[config.mk]
export PLATFORM = ihp-sg13g2
export DESIGN_NAME = sram_prog_loader
export DESIGN_NICKNAME = d
export VERILOG_FILES = /design/src/rtl/sram_prog_loader.sv
export SDC_FILE = /design/constraint.sdc
export NUM_CORES = 1
export LEC_CHECK = 0
export BUFFER_PORTS_ARGS = -buffer_cell sg13g2_buf_4
export CAP_MARGIN = 20
export CORE_AREA = 25 25 251 254
export CTS_CLUSTER_DIAMETER = 50
export DETAILED_ROUTE_END_ITERATION = 10
export DIE_AREA = 0 0 276 279
export PLACE_DENSITY = 0.42
export SYNTH_ARGS = -nofsm -noshare
export SYNTH_HDL_FRONTEND = slang
export SYNTH_SLANG_ARGS = --single-unit
[constraint.sdc]
create_clock -name clk0 -period 1.93 [get_ports clk0]
set_input_delay 0.193 -clock clk0 [delete_from_list [all_inputs] [get_ports clk0]]
set_output_delay 0.193 -clock clk0 [all_outputs]
set_load 0.01 [all_outputs]
[src/rtl/sram_prog_loader.sv]
// rtl/sram_prog_loader.sv - boot loader packing a byte stream into words for SRAM port 0
module sram_prog_loader #(
  parameter int unsigned ADDR_WIDTH = 8,
  parameter int unsigned DATA_WIDTH = 32,
  parameter int unsigned NUM_WMASKS = 4,
  parameter int unsigned BASE_ADDR  = 0
) (
  input  logic                  clk0,
  input  logic                  resetb,
  input  logic                  start,
  input  logic [ADDR_WIDTH:0]   num_words,
  input  logic                  byte_valid,
  input  logic [7:0]            byte_data,
  output logic                  byte_ready,
  output logic                  busy,
  output logic                  done,
  output logic                  err,
  output logic [31:0]           checksum,
  output logic                  cpu_stall,
  input  logic                  cpu_csb0,
  input  logic                  cpu_web0,
  input  logic [NUM_WMASKS-1:0] cpu_wmask0,
  input  logic [ADDR_WIDTH-1:0] cpu_addr0,
  input  logic [DATA_WIDTH-1:0] cpu_din0,
  output logic                  sram_csb0,
  output logic                  sram_web0,
  output logic [NUM_WMASKS-1:0] sram_wmask0,
  output logic [ADDR_WIDTH-1:0] sram_addr0,
  output logic [DATA_WIDTH-1:0] sram_din0
);

  typedef enum logic [1:0] {
    S_IDLE    = 2'd0,
    S_COLLECT = 2'd1,
    S_WRITE   = 2'd2,
    S_FINISH  = 2'd3
  } state_t;

  // Largest load that fits between BASE_ADDR and the top of the macro.
  localparam logic [ADDR_WIDTH:0] MAX_WORDS =
    (ADDR_WIDTH+1)'((1 << ADDR_WIDTH) - BASE_ADDR);
  localparam logic [ADDR_WIDTH-1:0] BASE = ADDR_WIDTH'(BASE_ADDR);

  state_t                  state_q;
  logic [1:0]              byte_idx_q;
  logic [DATA_WIDTH-1:0]   word_q;
  logic [ADDR_WIDTH:0]     count_q;
  logic [ADDR_WIDTH-1:0]   addr_q;
  logic [31:0]             checksum_q;
  logic                    done_q;
  logic                    err_q;
  logic                    busy_q;
  logic                    byte_ready_q;

  always_ff @(posedge clk0) begin
    if (!resetb) begin
      state_q      <= S_IDLE;
      byte_idx_q   <= 2'd0;
      word_q       <= '0;
      count_q      <= '0;
      addr_q       <= BASE;
      checksum_q   <= 32'd0;
      done_q       <= 1'b0;
      err_q        <= 1'b0;
      busy_q       <= 1'b0;
      byte_ready_q <= 1'b0;
    end else begin
      case (state_q)
        S_IDLE: begin
          if (start) begin
            if (num_words == '0) begin
              done_q     <= 1'b1;
              err_q      <= 1'b0;
              checksum_q <= 32'd0;
            end else if (num_words > MAX_WORDS) begin
              done_q <= 1'b0;
              err_q  <= 1'b1;
            end else begin
              count_q      <= num_words;
              addr_q       <= BASE;
              byte_idx_q   <= 2'd0;
              checksum_q   <= 32'd0;
              done_q       <= 1'b0;
              err_q        <= 1'b0;
              busy_q       <= 1'b1;
              byte_ready_q <= 1'b1;
              state_q      <= S_COLLECT;
            end
          end
        end
        S_COLLECT: begin
          if (byte_valid && byte_ready_q) begin
            word_q[{byte_idx_q, 3'b000} +: 8] <= byte_data;
            byte_idx_q <= byte_idx_q + 2'd1;
            if (byte_idx_q == 2'd3) begin
              byte_ready_q <= 1'b0;
              state_q      <= S_WRITE;
            end
          end
        end
        S_WRITE: begin
          checksum_q <= checksum_q + word_q;
          addr_q     <= addr_q + ADDR_WIDTH'(1);
          count_q    <= count_q - (ADDR_WIDTH+1)'(1);
          byte_idx_q <= 2'd0;
          if (count_q == (ADDR_WIDTH+1)'(1)) begin
            state_q <= S_FINISH;
          end else begin
            byte_ready_q <= 1'b1;
            state_q      <= S_COLLECT;
          end
        end
        S_FINISH: begin
          done_q  <= 1'b1;
          busy_q  <= 1'b0;
          state_q <= S_IDLE;
        end
        default: state_q <= S_IDLE;
      endcase
    end
  end

  // Port 0 mux: CPU owns it in IDLE, the loader drives it from registers otherwise.
  always_comb begin
    sram_csb0   = 1'b1;
    sram_web0   = 1'b1;
    sram_wmask0 = '0;
    sram_addr0  = addr_q;
    sram_din0   = word_q;
    if (resetb) begin
      if (state_q == S_IDLE) begin
        sram_csb0   = cpu_csb0;
        sram_web0   = cpu_web0;
        sram_wmask0 = cpu_wmask0;
        sram_addr0  = cpu_addr0;
        sram_din0   = cpu_din0;
      end else if (state_q == S_WRITE) begin
        sram_csb0   = 1'b0;
        sram_web0   = 1'b0;
        sram_wmask0 = '1;
      end
    end
  end

  assign byte_ready = byte_ready_q;
  assign busy       = busy_q;
  assign cpu_stall  = busy_q;
  assign done       = done_q;
  assign err        = err_q;
  assign checksum   = checksum_q;

endmodule
==> results_dict.tcl, run 1 <==
set metrics [dict create \
    ys_types 32 \
    ys_seq_area_share_pct 37.5 \
    worstRegToRegCells 13 \
    startpoint_type "flip-flop" \
    wirelength_mm 33.2 \
    drv_fanout 1 \
    fin_hold_ws_ns 0.0878 \
    wl_per_cell_um 26.6 \
    grt_antenna_before_repair 0 \
    start_util_pct 22.8 \
    holdBufCountCts 0 \
    pwr-share-seq_pct 51.8 \
    dr.pass1.iters 4 \
    drive_gt1_share_pct 18.5 \
    area_delta_synth_final_pct 40.5 \
    path_class "reg -> reg" \
    worst_slack_ns -0.235 \
    hold_depth 3 \
    setup_viol 6 \
    core-area_um2 51100 \
    dominantRegCellSynth "dfrbpq_1" \
    grt_max_degree 17 \
    dp.cells 1188 \
    hp-class "in -> reg" \
    io_pins 150 \
    dr_wl_metal4_um 338 \
    crit-reg2reg-capture "checksum[29]" \
    crit_path_max_fanout 5 \
    r2r-start "checksum[9]" \
    fin_crit_ns 2.16 \
    netlist_instances 853 \
    syn_avg_cell_area_um2 13.6 \
    die_area_um2 77000 \
    rows 60 \
    power_frac_comb_pct 8.1 \
    synth_top_area_share_pct 37.5 \
    period_share_pct 112 \
    post_dp_cell_area_um2 15100 \
    n_tap_cell 0 \
    fin_nets 1300 \
    drtIter0Drc 326 \
    vias 6603 \
    peakVddDrop_v 0.00946 \
    metal3_length_mm 15.2 \
    wl_metal2_mm 17.6 \
    switchingPower_mw 0.858 \
    clk_latency_ns 0.31 \
    grt_overflow 0 \
    ys_ff_latch 89 \
    maxCapViolCount 0 \
    tightest_slew_ns 0.334 \
    viasPerCell 5.30 \
    fp.dieW_um 276 \
    slew_headroom_pct 86.7 \
    crit_arrival_ns 2.35 \
    skew_ns 0.00638 \
    tns_ns -0.986 \
    min_from "byte_data[5]" \
    outcome "finished, violations left" \
    die_y_um 279 \
    cts_buffers 17 \
    rsz0062_at_grt "true" \
    cp-end-kind "flip-flop" \
    place.gp.congestion 0.519 \
    p_per_area_nw_per_um2 299 \
    ys_top_cells_by_count "nor2_1 (102), nand2_1 (97), dfrbpq_1 (89)" \
    route.detailed.drc 0 \
    io_buffers 149 \
    grt_pass1_wl_mm 49.2 \
    ff2ff_setup_slack_ns -0.23 \
    grt_use_total_pct 5.69 \
    leakagePower_nw 2240 \
    dp_hpwl_mm 27.0 \
    root_buffer "buf_8" \
    clockBufferDepth 2 \
    holdPathEnd "word_q[13]" \
    synth_top_area_cell "dfrbpq_1" \
    max_freq_mhz 462 \
    p_clk_share_pct 40.1 \
    htreeDepth 4 \
    cp.required_ns 2.12 \
    fillers 3499 \
    n_antenna_cell 0 \
    design_area_um2 16300 \
    cts_tree "done" \
    fin_util_pct 32.0 \
    clk_pin_slew_ns 0.03 \
    cts_num_sinks 89 \
    violations "max-fanout violations, negative setup slack" \
    hold_violations 0 \
    grt_pass1_vias 6872 \
    ant_nets 0 \
    drv_slew 0 \
    synth_most_common_cell "nor2_1" \
    ys_warn_count 1 \
    synth_area_leaders "dfrbpq_1 (38%), o21ai_1 (6.8%), nor2_1 (6.4%), nand2_1 (6.1%), a21oi_1 (5.6%)" \
    fin_cells 1246 \
    internal_power_mw 4.02 \
    syn_area_um2 11600 \
    swShare_pct 17.6 \
]
## sequential cells by signal, indices dropped and copies added, names as in the netlist
name	cells
state_q	2
byte_ready	1
word_q	32
addr_q	8
count_q	9
checksum	32
byte_idx_q	2
done	1
busy	1
err	1
## cells by family after synthesis
kind of cell | after synthesis | share of synthesized area, %
other | 1 | 0.0624
flip-flops | 89 | 37.5
XOR/XNOR | 44 | 5.49
multiplexers | 34 | 5.31
AO/OA/AOI/OAI | 219 | 18.5
buffers and inverters | 124 | 8.05
AND/OR/NAND/NOR | 342 | 25.1
## power groups by stage
stage / clock network, mW / registers (mW) / logic (mW)
detailed placement: 0 / 2.55 / 0.402
global placement: 0 / 2.55 / 0.401
floorplan: 0 / 2.55 / 0.170
CTS: 2.02 / 2.53 / 0.403
global route: 2.09 / 2.53 / 0.438
finish: 1.96 / 2.53 / 0.393
## worst max path at each step
stage | from | endpoint | slack (ns)
after floorplan | word_q[17] | checksum[29] | -0.08
after global placement | checksum[1] | checksum[29] | -0.17
after detailed placement | word_q[5] | checksum[29] | -0.22
after CTS | checksum[1] | checksum[29] | -0.21
after global routing | checksum[1] | checksum[29] | -0.44
final | checksum[9] | checksum[29] | -0.23
## layout by cell type, fill, tap and decap left out, types with 14 or more instances in the layout
master    instances
nand3_1          16
mux2_1           34
buf_1           194
and2_1           16
inv_1            46
buf_2            17
nand2_1          97
o21ai_1          87
a22oi_1          39
nor2_1           96
a21oi_1          62
xor2_1           17
dfrbpq_1         77
buf_4           151
a21o_1           14
tiehi            89
xnor2_1          27
buf_16           16
nand2b_1         35
## timing repair
action,in CTS,in global routing
gates resized for setup,20,21
pin swaps,27,52
setup buffers,20,17
setup endpoints to repair,10,45
## critical path, cell delays in order, from the launching register on
cell      delay, ns
dfrbpq_2       0.19
xnor2_1        0.11
nor4_2         0.19
o21ai_1        0.16
nor3_2         0.11
a221oi_1       0.09
buf_2          0.12
o21ai_1        0.21
or3_1          0.17
and4_2         0.22
or2_1          0.11
xor2_1         0.13
a21o_1         0.13
and3_1         0.11
## cell type report
| type | count | area [um^2] | share of cell area (%) |
|---|---|---|---|
| clock buffers | 25 | 807 | 4.94 |
| clock inverters | 7 | 38.1 | 0.233 |
| inverters | 39 | 212 | 1.30 |
| multi-input cells | 639 | 6460 | 39.6 |
| flip-flops and latches | 89 | 4380 | 26.8 |
| tie cells | 89 | 646 | 3.95 |
| repair buffers | 358 | 3790 | 23.2 |
## metal layers
metal / share of wire, % / GRT usage [%] / up-vias
Metal5: 0.072 / 0 / -
Metal4: 1.0 / 0 / 6
Metal3: 46 / 9.44 / 64
Metal2: 53 / 13.8 / 2879
Metal1: - / - / 3654
## per-stage QoR
stage          power (mW)  setup WS [ns]
2_1_floorplan        2.72        -0.0850
3_3_place_gp         2.95         -0.171
3_5_place_dp         2.95         -0.218
4_1_cts              4.95         -0.213
5_1_grt              5.05         -0.441
6_report             4.88         -0.235
Power figures use the tool's default switching activity.
==> inputs of run 2 (changes only) <==
Settings changed: BUFFER_PORTS_ARGS -buffer_cell sg13g2_buf_4 to -buffer_cell sg13g2_buf_2.
==> run 2 against run 1 <==
The flow still finishes with violations (max-fanout violations, negative setup slack). Worst setup slack better by 0.0028 ns. Sequential share of layout area up 1.5 points. Combinational power down 14%. Critical path depth unchanged. Critical endpoint unchanged. Largest cell class unchanged. Largest power group unchanged.
==> results_dict.tcl, run 2 (synthesized netlist as in run 1, its figures left out) <==
set metrics [dict create \
    top_usage_layer "Metal2" \
    skew_ns 0.00372 \
    final_common_cell "buf_1" \
    setup_viol 9 \
    startpoint_type "flip-flop" \
    crit-reg2reg-capture "checksum[29]" \
    drv_slew 0 \
    worst_slack_ns -0.232 \
    fin_util_pct 30.3 \
    grt_max_degree 17 \
    cts_buffers 17 \
    wl_per_cell_um 26.7 \
    io_buffers 149 \
    route.detailed.drc 0 \
    clk_latency_ns 0.30 \
    ant_nets 0 \
    outcome "finished, violations left" \
    max_freq_mhz 463 \
    n_tap_cell 0 \
    ff2ff_setup_slack_ns -0.23 \
    fin_cells 1243 \
    p_per_area_nw_per_um2 312 \
    hold_violations 0 \
    start_util_pct 22.8 \
    design_area_um2 15500 \
    io_pins 150 \
    slew_headroom_pct 75.1 \
    cp-end-kind "flip-flop" \
    use_metal3_pct 9.71 \
    metal2_usage_pct 13.4 \
    fin_crit_ns 2.16 \
    drtIter0Drc 296 \
    grt_pass1_wl_mm 49.3 \
    use_metal4_pct 0 \
    fin_hold_ws_ns 0.0916 \
    die_y_um 279 \
    grt_use_total_pct 5.69 \
    crit_path_max_fanout 5 \
    path_class "reg -> reg" \
    rows 60 \
    dp_hpwl_mm 26.7 \
    place.gp.congestion 0.524 \
    period_share_pct 112 \
    core-area_um2 51100 \
    leakagePower_nw 2270 \
    root_buffer "buf_8" \
    final_cell_mix "buf_1 (185), buf_2 (172), nand2_1 (97)" \
    clk_pin_slew_ns 0.03 \
    cp.required_ns 2.11 \
    die_area_um2 77000 \
    dp.cells 1182 \
    grt_pass1_vias 7064 \
    n_antenna_cell 0 \
    hold_depth 3 \
    tightest_slew_ns 0.624 \
    cts_tree "done" \
    pre_cts_ws_ns -0.184 \
    viasPerCell 5.40 \
    drive_gt1_share_pct 18.3 \
    post_dp_cell_area_um2 14300 \
    dr.pass1.iters 4 \
    clockBufferDepth 2 \
    cts_num_sinks 89 \
    crit_arrival_ns 2.34 \
    violations "max-fanout violations, negative setup slack" \
    drv_fanout 1 \
    area_delta_synth_final_pct 32.9 \
    peakVddDrop_v 0.0154 \
    htreeDepth 4 \
    min_from "num_words[0]" \
    grt_antenna_before_repair 0 \
    holdBufCountCts 0 \
    holdPathEnd "count_q[0]" \
    hp-class "in -> reg" \
    wirelength_mm 33.2 \
    fin_nets 1297 \
    rsz0062_at_grt "true" \
    grt_overflow 0 \
    fp.dieW_um 276 \
    vias 6709 \
    worstRegToRegCells 13 \
    maxCapViolCount 0 \
    r2r-start "checksum[9]" \
]
-- run 2: cell types whose count changed in the layout (fill, tap and decap cells not counted), sizes merged --
cell / previous run / this run
buf: 383 / 380
-- run 2: routing by layer --
metal	wire (um)	part of all wire, %
Metal2	17200	52
Metal3	15300	46
Metal4	625	1.9
Metal5	0	0
-- run 2: cell type report --
class                           count  area (um^2)
Clock inverter                      7         38.1
Clock buffer                       25          807
Multi-Input combinational cell    639         6440
Fill cell                        3560        35600
Tie cell                           89          646
Sequential cell                    89         4370
Inverter                           39          212
Timing Repair Buffer              355         2940
-- run 2: how the worst max path moves through the flow --
stage | end | startpoint | slack [ns]
2_1_floorplan | checksum[29] | word_q[17] | -0.08
3_3_place_gp | checksum[29] | word_q[1] | -0.16
3_5_place_dp | checksum[29] | word_q[1] | -0.18
4_1_cts | checksum[29] | word_q[1] | -0.19
5_1_grt | checksum[29] | word_q[1] | -0.46
6_report | checksum[29] | checksum[9] | -0.23
-- run 2: through the flow --
stage               power [mW]  setup TNS [ns]
finish                    4.81           -1.30
global route              4.98           -4.36
CTS                       4.88          -0.947
detailed placement        2.90          -0.791
global placement          2.89          -0.675
floorplan                 2.72          -0.139
-- run 2: worst max-delay path, stage by stage, from the launching register on --
cell and delay [ns]:
dfrbpq_1 0.19, xnor2_1 0.12, nor4_2 0.18, o21ai_1 0.15, nor3_2 0.12, a221oi_1 0.08, buf_2 0.12, o21ai_1 0.22
or3_1 0.17, and4_2 0.22, or2_1 0.11, xor2_1 0.13, a21o_1 0.13, and3_1 0.11
-- run 2: power by group --
part	total [mW]	internal [mW]	switching, mW
Combinational	0.337	0.147	0.189
Sequential	2.53	2.52	0.0101
Clock	1.95	1.30	0.647
-- run 2: what timing repair did --
item,in CTS,in global routing
setup buffers,17,20
gates resized for setup,12,15
endpoints found under the setup margin,9,36
pin swaps,17,35
==> inputs of run 3 (changes only) <==
Settings changed: CORE_AREA 25 25 251 254 to 25 25 187 190, DIE_AREA 0 0 276 279 to 0 0 212 215, PLACE_DENSITY 0.42 to 0.71.
==> run 3 against run 2 <==
The run still ends with max-fanout violations, negative setup slack unresolved. Wire length is 13% lower. Design area down 1.0%. Count of clock-buffer cells in the layout is the same. Non-clock buffer count decreased by 19. Cell count is 1.5% lower. Clock power about the same. Sequential cell count is the same. Critical path depth up 2. Via count rose by 1.3%. Critical endpoint unchanged. Largest cell class unchanged.
==> results_dict.tcl, run 3 (synthesized netlist as in run 1, its figures left out) <==
set metrics [dict create \
    route.detailed.drc 0 \
    fillers 1533 \
    tightest_slew_ns 0.483 \
    grt_overflow 0 \
    hold_depth 3 \
    fin_crit_ns 2.18 \
    viasPerCell 5.55 \
    hp-class "in -> reg" \
    p_per_area_nw_per_um2 312 \
    holdBufCountCts 0 \
    final_cell_mix "buf_1 (172), buf_2 (171), nor2_1 (96), nand2_1 (96), tiehi (89)" \
    grt_use_total_pct 8.32 \
    crit_buf_inv 3 \
    max_freq_mhz 460 \
    grt_antenna_before_repair 0 \
    hold_violations 0 \
    crit_arrival_ns 2.36 \
    die_area_um2 45600 \
    top_usage_layer "Metal2" \
    clk_pin_slew_ns 0.03 \
    drive_gt1_share_pct 18.3 \
    seq_area_um2 4370 \
    clk_latency_ns 0.31 \
    skew_ns 0.0134 \
    cts_num_sinks 89 \
    wirelength_mm 28.9 \
    path_class "reg -> reg" \
    ant_nets 0 \
    crit-reg2reg-capture "checksum[29]" \
    pre_cts_ws_ns -0.178 \
    post_dp_cell_area_um2 14100 \
    path_cells "or2_1, a221oi_1, buf_1, a221oi_1, or2_1, a221oi_1, buf_2, o21ai_1, o21ai_1, nand4_1, buf_1, or2_1, xor2_1, o21ai_1, and3_1" \
    design_area_um2 15300 \
    metal2_usage_pct 21.1 \
    vias 6797 \
    fin_hold_ws_ns 0.0897 \
    peakVddDrop_v 0.0117 \
    root_buffer "buf_8" \
    fin_util_pct 58.3 \
    finalPower_mw 4.78 \
    start_util_pct 44.4 \
    cp.required_ns 2.11 \
    n_antenna_cell 0 \
    rows 43 \
    grt_pass1_wl_mm 43.7 \
    fp.dieW_um 212 \
    io_pins 150 \
    io_buffers 149 \
    tns_ns -1.31 \
    cts_buffers 17 \
    grt_pass1_vias 6723 \
    final_common_cell "buf_1" \
    use_metal4_pct 0 \
    cp-end-kind "flip-flop" \
    leakagePower_nw 752 \
    wl_per_cell_um 23.6 \
    crit_path_max_fanout 4 \
    area_delta_synth_final_pct 31.5 \
    slew_headroom_pct 80.8 \
    worstRegToRegCells 15 \
    cts_tree "done" \
    die_y_um 215 \
    fin_nets 1278 \
    min_from "num_words[0]" \
    startpoint_type "flip-flop" \
    htreeDepth 4 \
    crit_family "compound AO/OA/AOI/OAI gates" \
    ff2ff_setup_slack_ns -0.25 \
    multiInputGateArea_um2 6450 \
    setup_viol 7 \
    fin_cells 1224 \
    clockBufferDepth 2 \
    maxCapViolCount 0 \
    dp.cells 1170 \
    core-area_um2 26200 \
    dp_hpwl_mm 23.1 \
    drtIter0Drc 354 \
    violations "max-fanout violations, negative setup slack" \
    outcome "finished, violations left" \
    holdPathEnd "count_q[0]" \
    worst_slack_ns -0.246 \
    place.gp.congestion 0.560 \
    period_share_pct 113 \
    r2r-start "checksum[1]" \
    dr.pass1.iters 4 \
    cp.depth 15 \
    drv_slew 0 \
    max_stage_delay_ns 0.19 \
    n_tap_cell 0 \
    slowest_stage "dfrbpq_2" \
    drv_fanout 1 \
    use_metal3_pct 13.1 \
    grt_max_degree 17 \
    rsz0062_at_grt "true" \
]
run 3: cell count changes in the layout (fill, tap and decap cells not counted):
cell	change
nor2b_1	-1
nor4_2	+1
buf_4	-5
nand2_1	-1
nor4_1	-1
nand2_2	+1
a21oi_1	-1
nor3_2	-1
nor3_1	+1
buf_1	-13
nor2b_2	+1
a21oi_2	+1
buf_2	-1
run 3: how the worst max path moves through the flow:
stage,from,end,slack [ns]
after floorplan,word_q[17],checksum[29],-0.08
after global placement,word_q[16],checksum[29],-0.14
after detailed placement,checksum[1],checksum[31],-0.18
after CTS,word_q[16],checksum[29],-0.20
after global routing,checksum[1],checksum[30],-0.41
final,checksum[1],checksum[29],-0.25
run 3: power breakdown:
part           total, mW  internal, mW  switching, mW
Combinational      0.329         0.144          0.185
Sequential          2.53          2.52         0.0101
Clock               1.92          1.30          0.619
Total               4.78          3.96          0.813
run 3: what timing repair did:
item                       4_1_cts  5_1_grt
gates resized for setup          7       25
setup endpoints to repair        7       26
pin swaps                       17       30
setup buffers                   17       14
run 3: layout make-up:
cell class,instances,area share [%]
Inverter,39,1.39
Sequential cell,89,28.6
Tie cell,89,4.22
Clock buffer,25,5.28
Timing Repair Buffer,336,18.1
Clock inverter,7,0.249
Multi-Input combinational cell,639,42.2
run 3: per-layer routing:
metal	routed length, um	share of wire [%]
Metal4	705	2.4
Metal3	12600	44
Metal5	0	0
Metal2	15600	54
run 3: tightest hold or removal path: stages:
cell      delay (ns)
buf_2           0.07
nand2_1         0.04
a221oi_1        0.06
